$ cat config.mk
export PLATFORM = ihp-sg13g2
export DESIGN_NAME = rotary_param_ctrl
export DESIGN_NICKNAME = d
export VERILOG_FILES = /design/src/rtl/rotary_pkg.sv /design/src/rtl/idle_timeout.sv /design/src/rtl/rotary_param_ctrl.sv
export SDC_FILE = /design/constraint.sdc
export NUM_CORES = 1
export LEC_CHECK = 0
export ABC_CLOCK_PERIOD_IN_PS = 4750
export BUFFER_PORTS_ARGS = -buffer_cell sg13g2_buf_2
export CAP_MARGIN = 20
export CORE_MARGIN = 20
export CORE_UTILIZATION = 51
export DETAILED_ROUTE_END_ITERATION = 8
export PLACE_DENSITY = 0.85
export SYNTH_ARGS = -nofsm -noshare
export SYNTH_HDL_FRONTEND = slang
export SYNTH_SLANG_ARGS = --single-unit
export TNS_END_PERCENT = 5
$ cat constraint.sdc
create_clock -name clk -period 4.75 [get_ports clk]
set_input_delay 0 -clock clk [delete_from_list [all_inputs] [get_ports clk]]
set_output_delay 0 -clock clk [all_outputs]
set_load 0.1 [all_outputs]
$ cat src/rtl/rotary_pkg.sv
// Shared types and arithmetic for the rotary parameter-edit controller.
package rotary_pkg;

  typedef enum logic {BROWSE = 1'b0, EDIT = 1'b1} rot_state_e;

  // Saturating +/-1; compares before stepping so the result never wraps.
  function automatic logic [31:0] sat_step(input logic [31:0] val,
                                           input logic        inc,
                                           input logic [31:0] max_val);
    if (inc) return (val >= max_val) ? max_val : val + 32'd1;
    else     return (val == 32'd0)   ? 32'd0   : val - 32'd1;
  endfunction

endpackage

$ cat src/rtl/idle_timeout.sv
// Idle tick counter: clears on activity, pulses expire on the final tick.
module idle_timeout #(
  parameter int unsigned TIMEOUT_TICKS = 5000
) (
  input  logic clk,
  input  logic rst,
  input  logic clr,
  input  logic en,
  output logic expire
);
  localparam int unsigned CW = $clog2(TIMEOUT_TICKS + 1);

  logic [CW-1:0] cnt_q, cnt_d;
  logic          last;

  assign last   = (cnt_q == CW'(TIMEOUT_TICKS - 1));
  assign expire = en && !clr && last;

  always_comb begin
    cnt_d = cnt_q;
    if (clr)     cnt_d = '0;
    else if (en) cnt_d = last ? '0 : cnt_q + CW'(1);
  end

  always_ff @(posedge clk or posedge rst) begin
    if (rst) cnt_q <= '0;
    else     cnt_q <= cnt_d;
  end
endmodule

$ cat src/rtl/rotary_param_ctrl.sv
// One rotary encoder time-shared across N_PARAM saturating parameter registers.
module rotary_param_ctrl
  import rotary_pkg::*;
#(
  parameter int unsigned N_PARAM       = 4,
  parameter int unsigned W             = 8,
  parameter int unsigned MAX_VAL       = (2 ** W) - 1,
  parameter int unsigned INIT_VAL      = 0,
  parameter int unsigned TIMEOUT_TICKS = 5000,
  localparam int unsigned SW           = $clog2(N_PARAM)
) (
  input  logic                 clk,
  input  logic                 rst,
  input  logic                 step,
  input  logic                 dir,
  input  logic                 btn,
  input  logic                 tick,
  output logic [N_PARAM*W-1:0] param_flat,
  output logic [SW-1:0]        sel,
  output logic                 editing,
  output logic                 update,
  output logic [SW-1:0]        upd_idx
);
  rot_state_e    state_q, state_d;
  logic [SW-1:0] sel_q, sel_d, upd_idx_q, upd_idx_d;
  logic [W-1:0]  param_q [N_PARAM];
  logic [W-1:0]  param_d [N_PARAM];
  logic          update_q, update_d;
  logic          expire;
  logic [W-1:0]  nxt_val;

  idle_timeout #(.TIMEOUT_TICKS(TIMEOUT_TICKS)) u_idle (
    .clk    (clk),
    .rst    (rst),
    .clr    ((state_q == BROWSE) || step || btn),
    .en     (tick),
    .expire (expire)
  );

  assign nxt_val = W'(sat_step(32'(param_q[sel_q]), dir, 32'(MAX_VAL)));

  always_comb begin
    state_d   = state_q;
    sel_d     = sel_q;
    param_d   = param_q;
    update_d  = 1'b0;
    upd_idx_d = upd_idx_q;
    case (state_q)
      BROWSE: begin
        if (btn) state_d = EDIT;
        else if (step) begin
          if (dir) sel_d = (sel_q == SW'(N_PARAM - 1)) ? '0 : sel_q + SW'(1);
          else     sel_d = (sel_q == '0) ? SW'(N_PARAM - 1) : sel_q - SW'(1);
        end
      end
      EDIT: begin
        // btn outranks step; a step outranks a coincident expiring tick
        if (btn) state_d = BROWSE;
        else if (step) begin
          if (nxt_val != param_q[sel_q]) begin
            param_d[sel_q] = nxt_val;
            update_d       = 1'b1;
            upd_idx_d      = sel_q;
          end
        end else if (expire) state_d = BROWSE;
      end
      default: state_d = BROWSE;
    endcase
  end

  always_ff @(posedge clk or posedge rst) begin
    if (rst) begin
      state_q   <= BROWSE;
      sel_q     <= '0;
      update_q  <= 1'b0;
      upd_idx_q <= '0;
      for (int i = 0; i < N_PARAM; i++) param_q[i] <= W'(INIT_VAL);
    end else begin
      state_q   <= state_d;
      sel_q     <= sel_d;
      update_q  <= update_d;
      upd_idx_q <= upd_idx_d;
      param_q   <= param_d;
    end
  end

  for (genvar g = 0; g < N_PARAM; g++) begin : g_flat
    assign param_flat[g*W +: W] = param_q[g];
  end

  assign sel     = sel_q;
  assign editing = (state_q == EDIT);
  assign update  = update_q;
  assign upd_idx = upd_idx_q;
endmodule

==> out/results.tsv, run 1 <==
metric	value	unit
layout_commonest_cell	dfrbpq_1	
gp_congestion	0.507	
synth_xor_area_frac	0.0436	
root_buffer	buf_4	
clk_latency	240	ps
ff2ff_path_depth	8	
crit_type	register to register	
yosysSeqAreaShare	0.500	
fin_crit_sh	0.550	
grt.overflow.total	0	
cp-endpoint	param_flat[23]$_DFFE_PP0P_	
grt_pass1_vias	2019	
hold_class	primary input to asynchronous set/reset pin	
drc	0	
syn2layout_area_growth	9.88	%
cts_tree	built	
crit_fanout	8	
grt_max_degree	9	
most-common-layout-cells	51 x dfrbpq_1, 43 x buf_2, 35 x mux2_1	
crit_path_start_kind	register	
clock.fmax	0.383	GHz
worstPathRequired	4870	ps
cts_buffer_depth	2	
cts_buffers	9	
synth_comb_area_leader	multiplexers	
synth_area	5000	um^2
cellLeakagePower	269	nW
cap_violations	0	
cp-end-kind	register	
grt_antenna_before_repair	0	
syn_nets	244	
yosysTopAreaCell	dfrbpq_1	
initial_utilization	0.537	
fp.dieW	139	um
synth_compound_area_frac	0.0501	
via_per_inst	6.52	
rsz0062_at_grt	false	
period_minus_slack	2610	ps
antenna_cells	0	
n_tap_cell	0	
synthMuxAreaShare	0.192	
drv_fanout	0	
final_nets	307	
drive_gt1_frac	0.188	
post_cts_resized	0	
status	finished clean	
drt_iter0_markers	110	
reg2reg_from	sel[0]$_DFFE_PP0P_	
synth_area_leaders	dfrbpq_1 50%, mux2_1 13%, mux4_1 6.1%, nor2_1 3.6%, xor2_1 3.2%	
firstDrtPassIters	4	
hold_violations	0	
cp_cell_sequence	buf_1 > buf_1 > mux4_1 > nand4_1 > nor3_1 > nor4_2 > nand3b_1 > mux2_1	
crit_path_start	sel[0]$_DFFE_PP0P_	
finalSetupViolCount	0	
syn_area_per_cell	21.0	um^2
dpl.hpwl	6490	um
tightest_slew	590	ps
reg2reg_setup_slack	2140	ps
synth_cells	238	
coreArea	9300	um^2
io_pins	44	
peakVddDrop	2.28	mV
max_slew_margin	0.765	
numPortBuffers	43	
num_vias	1983	
dieArea	19300	um^2
drv_slew	0	
ant_nets	0	
cts_setup_buffers	0	
p_per_area	326	nW/um^2
clk_pin_slew	50	ps
grt_first_pass_wirelength	13400	um
htree_levels	3	
synth_cell_types	35	
synth-seq-cells	51	
cp_common_cell	buf_1	
finalCoreUtilization	0.590	
yosys.area_share.simple	0.160	
slowest_delay	590	ps
clock_sinks	51	
setup_tns	0	ps
rows	25	
grt_usage	0.0621	
crit_arrival	2730	ps
ys_warn_count	1	
finalWirelength	8590	um
r2r-end	param_flat[23]$_DFFE_PP0P_	
die_h	139	um
slowest_stage	nand3b_1	
fin_skew	5.52	ps
route.detailed.wl_per_inst	28.3	um
synth_top_area_frac	0.500	
-- registers in the layout (all words and copies together), names as in the netlist --
| register | cells |
|---|---|
| param_flat | 32 |
| u_idle.cnt_q | 13 |
| sel | 2 |
| upd_idx | 2 |
| editing | 1 |
| update | 1 |
-- Yosys cell counts (all sizes together) --
cell type and count:
nor3 6, buf 12, nor4 5, mux2 36, nor2b 1, a21o 3
dfrbpq 51, a221oi 1, and2 4, a21oi 7, inv 5, nand2 15
xnor2 4, or3 3, xor2 11, mux4 8, nand4 7, or2 3
a22oi 4, or4 3, o21ai 10, and3 1, nor2 25, nand3 6
nand3b 4, nand2b 3
-- cell type report --
cell class                      count  area, um^2
Sequential cell                    51        2500
Timing Repair Buffer               64         579
Fill cell                         472        3810
Multi-Input combinational cell    170        2230
Inverter                            5        27.2
Clock inverter                      5        27.2
Clock buffer                        9         131
-- report_power, final --
part | switching, W | internal (W)
Sequential | 0.0000500 | 0.000717
Combinational | 0.000579 | 0.000276
Clock | 0.0000932 | 0.0000730
Total | 0.000722 | 0.00107
-- worst min path at each step --
stage / end / startpoint / slack [ps] / cells after the start
after floorplan: editing$_DFF_PP0_ / btn / 100 / 2
after global placement: editing$_DFF_PP0_ / btn / 180 / 3
after detailed placement: editing$_DFF_PP0_ / btn / 180 / 3
after CTS: param_flat[3]$_DFFE_PP0P_ / rst / 60 / 2
after global routing: param_flat[3]$_DFFE_PP0P_ / rst / 60 / 2
final: param_flat[3]$_DFFE_PP0P_ / rst / 70 / 2
-- cells by family after synthesis --
family | count (synthesis)
XOR/XNOR | 15
AO/OA/AOI/OAI | 25
multiplexers | 44
flip-flops | 51
AND/OR/NAND/NOR | 86
buffers and inverters | 17
-- per-stage QoR --
step | total power, W | setup slack (ps) | std cells | cell area [um^2] | hold slack (ps)
floorplan | 0.00152 | 2650 | 238 | 5000 | 99.4
global route | 0.00186 | 1970 | 304 | 5490 | 64.1
CTS | 0.00179 | 2120 | 304 | 5490 | 63.4
global placement | 0.00161 | 2230 | 286 | 5270 | 182
finish | 0.00179 | 2140 | 304 | 5490 | 72.3
detailed placement | 0.00163 | 2130 | 286 | 5270 | 184
-- routing by layer --
layer	GRT usage	routed length [um]	up-vias
Metal1	-	-	1039
Metal2	0.171	4930	888
Metal3	0.0880	3390	54
Metal4	0	259	2
Metal5	0	5	-
-- critical path: cells and delay by family, from the launching register on --
kind / cells / cell delay, ps
flip-flops: 1 / 190
AND/OR/NAND/NOR: 4 / 1120
multiplexers: 2 / 610
buffers and inverters: 2 / 580
-- what timing repair did --
action                                  CTS  global route
endpoints found under the setup margin    0             0
hold buffers                              4             0
hold endpoints to repair                  3             0
(Power assumes the default switching activity.)
==> run 2, diff against run 1 <==
Settings changed: ABC_CLOCK_PERIOD_IN_PS 4750 to 2330, PLACE_DENSITY 0.85 to 0.88.
Clock period 4.75 ns to 2.33 ns, I/O delays scaled along.
==> out/results.tsv, run 2 (same netlist as run 1, synthesis figures left out) <==
metric	value	unit	change
grt_pass1_vias	2013		-0.30%
drc	0		unchanged
num_vias	1980		-0.15%
root_buffer	buf_4		
via_per_inst	6.47		-0.80%
hold_violations	0		unchanged
grt_max_degree	9		unchanged
dp_slack	265	ps	-1860 ps
dpl.cell_count	290		+1.4%
finalSetupViolCount	0		unchanged
slowest_stage	nand3b_1		
route.detailed.wl_per_inst	28.4	um	+0.63%
coreArea	9300	um^2	unchanged
crit_arrival	2250	ps	-480 ps
antenna_cells	0		unchanged
fp.dieW	139	um	unchanged
peakVddDrop	6.43	mV	+180%
grt_antenna_before_repair	0		unchanged
numPortBuffers	43		unchanged
ant_nets	0		unchanged
fin_skew	8.25	ps	+2.72 ps
fin_area	5490	um^2	about the same
fin_cells	306		+0.66%
clk_pin_slew	50	ps	about the same
most-common-layout-cells	51 x dfrbpq_1, 44 x buf_2, 35 x mux2_1		
max_slew_margin	0.781		+0.0163
crit_fanout	8		unchanged
cp-end-kind	register		
post_cts_resized	0		unchanged
drt_iter0_markers	130		+18%
syn2layout_area_growth	9.84	%	about the same
finalWirelength	8700	um	+1.3%
grtUsagemetal3	0.0916		+0.00364
grt.overflow.total	0		unchanged
status	finished clean		
initial_utilization	0.537		unchanged
period_minus_slack	2140	ps	-477 ps
hold_ws	10.4	ps	-61.9 ps
drv_fanout	0		unchanged
rows	25		unchanged
rsz0062_at_grt	false		
cp_cell_sequence	buf_2 > mux4_1 > nand4_1 > nor3_1 > nor4_2 > nand3b_1 > mux2_1		
metal2_usage	0.166		-0.00457
cts_buffer_depth	2		unchanged
placed_area	5300	um^2	+0.59%
crit_buf_inv	1		-1
cts_tree	built		
tightest_slew	549	ps	-40.8 ps
firstDrtPassIters	4		unchanged
fin_crit_sh	0.917		+0.367
clock_sinks	51		unchanged
cap_violations	0		unchanged
clk_latency	230	ps	about the same
io_pins	44		unchanged
final_nets	309		+0.65%
worst_slack	194	ps	-1940 ps
largest_reg_flops	32		unchanged
drv_slew	0		unchanged
setup_tns	0	ps	unchanged
drive_gt1_frac	0.190		+0.00204
dieArea	19300	um^2	unchanged
clock.fmax	0.468	GHz	+22%
p_per_area	666	nW/um^2	+100%
hold_class	primary input to register		
die_h	139	um	unchanged
layout_commonest_cell	dfrbpq_1		
worstPathRequired	2440	ps	-2430 ps
dpl.hpwl	6830	um	+5.2%
cellLeakagePower	271	nW	+0.48%
grt_usage	0.0622		about the same
slowest_delay	500	ps	-90 ps
n_tap_cell	0		unchanged
cts_buffers	9		unchanged
grt_busiest_layer	Metal2		
crit_family	simple AND/OR/NAND/NOR gates		
crit_type	register to register		
grt_first_pass_wirelength	13500	um	+0.27%
crit_path_start_kind	register		
htree_levels	3		unchanged
use_metal4	0		unchanged
gp_congestion	0.509		+0.47%
nFillCells	472		unchanged
run 2: changes by cell type in the layout (fill, tap and decap cells not counted):
cell / before / now
dlygate4sd3_1: 4 / 2
buf_2: 43 / 44
buf_1: 17 / 20
run 2: final timing paths:
kind | cells after the start | from | to | slack (ps)
worst min-delay path | 4 | step | u_idle.cnt_q[12]$_DFFE_PP0P_ | 10
worst max-delay path | 7 | sel[0]$_DFFE_PP0P_ | param_flat[14]$_DFFE_PP0P_ | 190
min in group asynchronous | 2 | rst | param_flat[24]$_DFFE_PP0P_ | 70
max in group asynchronous | 5 | rst | param_flat[5]$_DFFE_PP0P_ | 1600
worst min register to register | 2 | u_idle.cnt_q[12]$_DFFE_PP0P_ | u_idle.cnt_q[12]$_DFFE_PP0P_ | 290
worst max register to register | 7 | sel[0]$_DFFE_PP0P_ | param_flat[14]$_DFFE_PP0P_ | 190
run 2: per-stage QoR:
stage | power [W] | utilization
after global routing | 0.00378 | 0.590
after CTS | 0.00366 | 0.590
after detailed placement | 0.00332 | 0.570
after global placement | 0.00328 | 0.570
after floorplan | 0.00311 | -
final | 0.00365 | 0.590
run 2: power breakdown:
| group | switching [W] | internal [W] |
|---|---|---|
| registers | 0.000127 | 0.00146 |
| logic | 0.00117 | 0.000560 |
| clock network | 0.000184 | 0.000149 |
run 2: worst register-to-register path: stages (launching register included):
cell	delay, ps
dfrbpq_1	330
buf_2	210
mux4_1	350
nand4_1	140
nor3_1	80
nor4_2	170
nand3b_1	500
mux2_1	240
run 2: metal layers:
| metal | part of all wire | wire, um | vias up |
|---|---|---|---|
| Metal1 | - | - | 1040 |
| Metal2 | 0.58 | 5020 | 896 |
| Metal3 | 0.40 | 3470 | 44 |
| Metal4 | 0.024 | 212 | 0 |
| Metal5 | 0 | 0 | - |
run 2: cell type report:
cell class	instances	area, um^2	share of cell area
Inverter	5	27.2	0.00496
Clock buffer	9	131	0.0238
Timing Repair Buffer	66	577	0.105
Multi-Input combinational cell	170	2230	0.406
Clock inverter	5	27.2	0.00496
Sequential cell	51	2500	0.455
run 2: timing repair:
| item | CTS | global route |
|---|---|---|
| hold buffers | 2 | 0 |
| hold endpoints to repair | 2 | 0 |
| setup buffers | 0 | 0 |
==> run 3, diff against run 2 <==
Settings changed: PLACE_DENSITY 0.88 to default, PLACE_DENSITY_LB_ADDON from default to 0.25.
==> out/results.tsv, run 3 (same netlist as run 1, synthesis figures left out) <==
metric	value	unit	change
drc	0		unchanged
firstDrtPassIters	4		unchanged
clock.fmax	0.474	GHz	+1.2%
rows	25		unchanged
ant_nets	0		unchanged
p_per_area	660	nW/um^2	-0.88%
cp_cell_sequence	buf_1 > mux4_1 > or4_2 > nor3_2 > nor4_2 > nand3b_1 > mux2_1		
hold_violations	0		unchanged
layout_commonest_cell	dfrbpq_1		
finalPower	0.00365	W	about the same
period_minus_slack	2110	ps	-26.3 ps
grt_usage	0.0597		-0.00244
crit_buf_inv	1		unchanged
tightest_slew	565	ps	+16.0 ps
die_h	139	um	unchanged
antenna_cells	0		unchanged
drt_iter0_markers	93		-28%
setup_tns	0	ps	unchanged
status	finished clean		
num_vias	1950		-1.5%
crit_fanout	8		unchanged
clk_latency	240	ps	about the same
hold_class	primary input to register		
drv_slew	0		unchanged
final_nets	312		+0.97%
nFillCells	478		+1.3%
grt_max_degree	9		unchanged
peakVddDrop	6.25	mV	-2.7%
grt.overflow.total	0		unchanged
fin_skew	7.17	ps	-1.07 ps
worstPathRequired	2450	ps	about the same
grt_antenna_before_repair	0		unchanged
cap_violations	0		unchanged
route.detailed.wl_per_inst	27.5	um	-3.3%
crit_type	register to register		
numPortBuffers	43		unchanged
gp_congestion	0.491		-3.4%
largest_reg_flops	32		unchanged
clock_sinks	51		unchanged
fin_crit_sh	0.905		-0.0113
dpl.hpwl	6530	um	-4.3%
grt_first_pass_wirelength	12900	um	-4.1%
n_tap_cell	0		unchanged
initial_utilization	0.537		unchanged
crit_path_start_kind	register		
rsz0062_at_grt	false		
htree_levels	3		unchanged
crit_family	simple AND/OR/NAND/NOR gates		
cellLeakagePower	266	nW	-1.8%
syn2layout_area_growth	10.8	%	
root_buffer	buf_4		
coreArea	9300	um^2	unchanged
max_slew_margin	0.775		-0.00637
fp.dieW	139	um	unchanged
cts_tree	built		
cts_buffer_depth	2		unchanged
grt_pass1_vias	2017		+0.20%
via_per_inst	6.31		-2.5%
finalSetupViolCount	0		unchanged
cts_buffers	9		unchanged
most-common-layout-cells	50 x dfrbpq_1, 43 x buf_2, 35 x mux2_1		
drv_fanout	0		unchanged
drive_gt1_frac	0.191		+0.00140
clk_pin_slew	50	ps	about the same
finalWirelength	8490	um	-2.4%
dieArea	19300	um^2	unchanged
cp-end-kind	register		
crit_arrival	2230	ps	-20 ps
slowest_stage	nand3b_1		
io_pins	44		unchanged
slowest_delay	540	ps	+40 ps
-- run 3: cell count changes in the layout (fill, tap and decap cells not counted) --
cell and change:
dlygate4sd3_1 +2, buf_1 +1, dfrbpq_1 -1, buf_2 -1, buf_4 +1, dfrbpq_2 +1
-- run 3: cell type report --
type                       instances  area, um^2  share of cell area
inverter                           5        27.2             0.00492
clock inverter                     5        27.2             0.00492
timing repair buffer              69         622               0.112
clock buffer                       9         131              0.0236
sequential                        51        2500               0.452
multi-input combinational        170        2230               0.402
-- run 3: layer usage --
metal,global-route usage,wire length [um],part of all wire
Metal5,0,0,0
Metal2,0.159,4810,0.57
Metal4,0,168,0.020
Metal3,0.0885,3520,0.41
-- run 3: what timing repair did --
action                                  4_1_cts  5_1_grt
hold buffers                                  4        0
resized for setup                             0        1
endpoints found under the setup margin        0        9
setup buffers                                 0        1
hold endpoints to repair                      3        0
-- run 3: final timing paths --
kind / startpoint / endpoint / slack (ps) / cells after the start
min in group asynchronous: rst / u_idle.cnt_q[3]$_DFFE_PP0P_ / 210 / 3
max in group asynchronous: rst / param_flat[27]$_DFFE_PP0P_ / 1790 / 4
worst max register to register: sel[0]$_DFFE_PP0P_ / param_flat[17]$_DFFE_PP0P_ / 220 / 7
worst min register to register: u_idle.cnt_q[12]$_DFFE_PP0P_ / u_idle.cnt_q[12]$_DFFE_PP0P_ / 300 / 2
worst min-delay path: dir / param_flat[28]$_DFFE_PP0P_ / 150 / 3
worst max-delay path: sel[0]$_DFFE_PP0P_ / param_flat[17]$_DFFE_PP0P_ / 220 / 7
-- run 3: power by group --
part	total, W	switching (W)	internal, W
registers	0.00159	0.000123	0.00146
logic	0.00173	0.00116	0.000568
clock network	0.000340	0.000191	0.000149
total	0.00365	0.00147	0.00218
-- run 3: worst reg2reg max path, stage by stage (launching register included) --
cell and delay [ps]:
dfrbpq_2 270, buf_1 200, mux4_1 290, or4_2 170, nor3_2 50, nor4_2 240
nand3b_1 540, mux2_1 230
-- run 3: stage by stage --
stage	util	cell area (um^2)	hold WS [ps]	setup WS, ps	std cells
finish	0.595	5530	151	220	309
floorplan	-	5000	99.4	231	238
global route	0.595	5530	159	101	309
detailed placement	0.569	5290	191	133	290
CTS	0.593	5520	142	139	308
global placement	0.569	5290	181	214	290
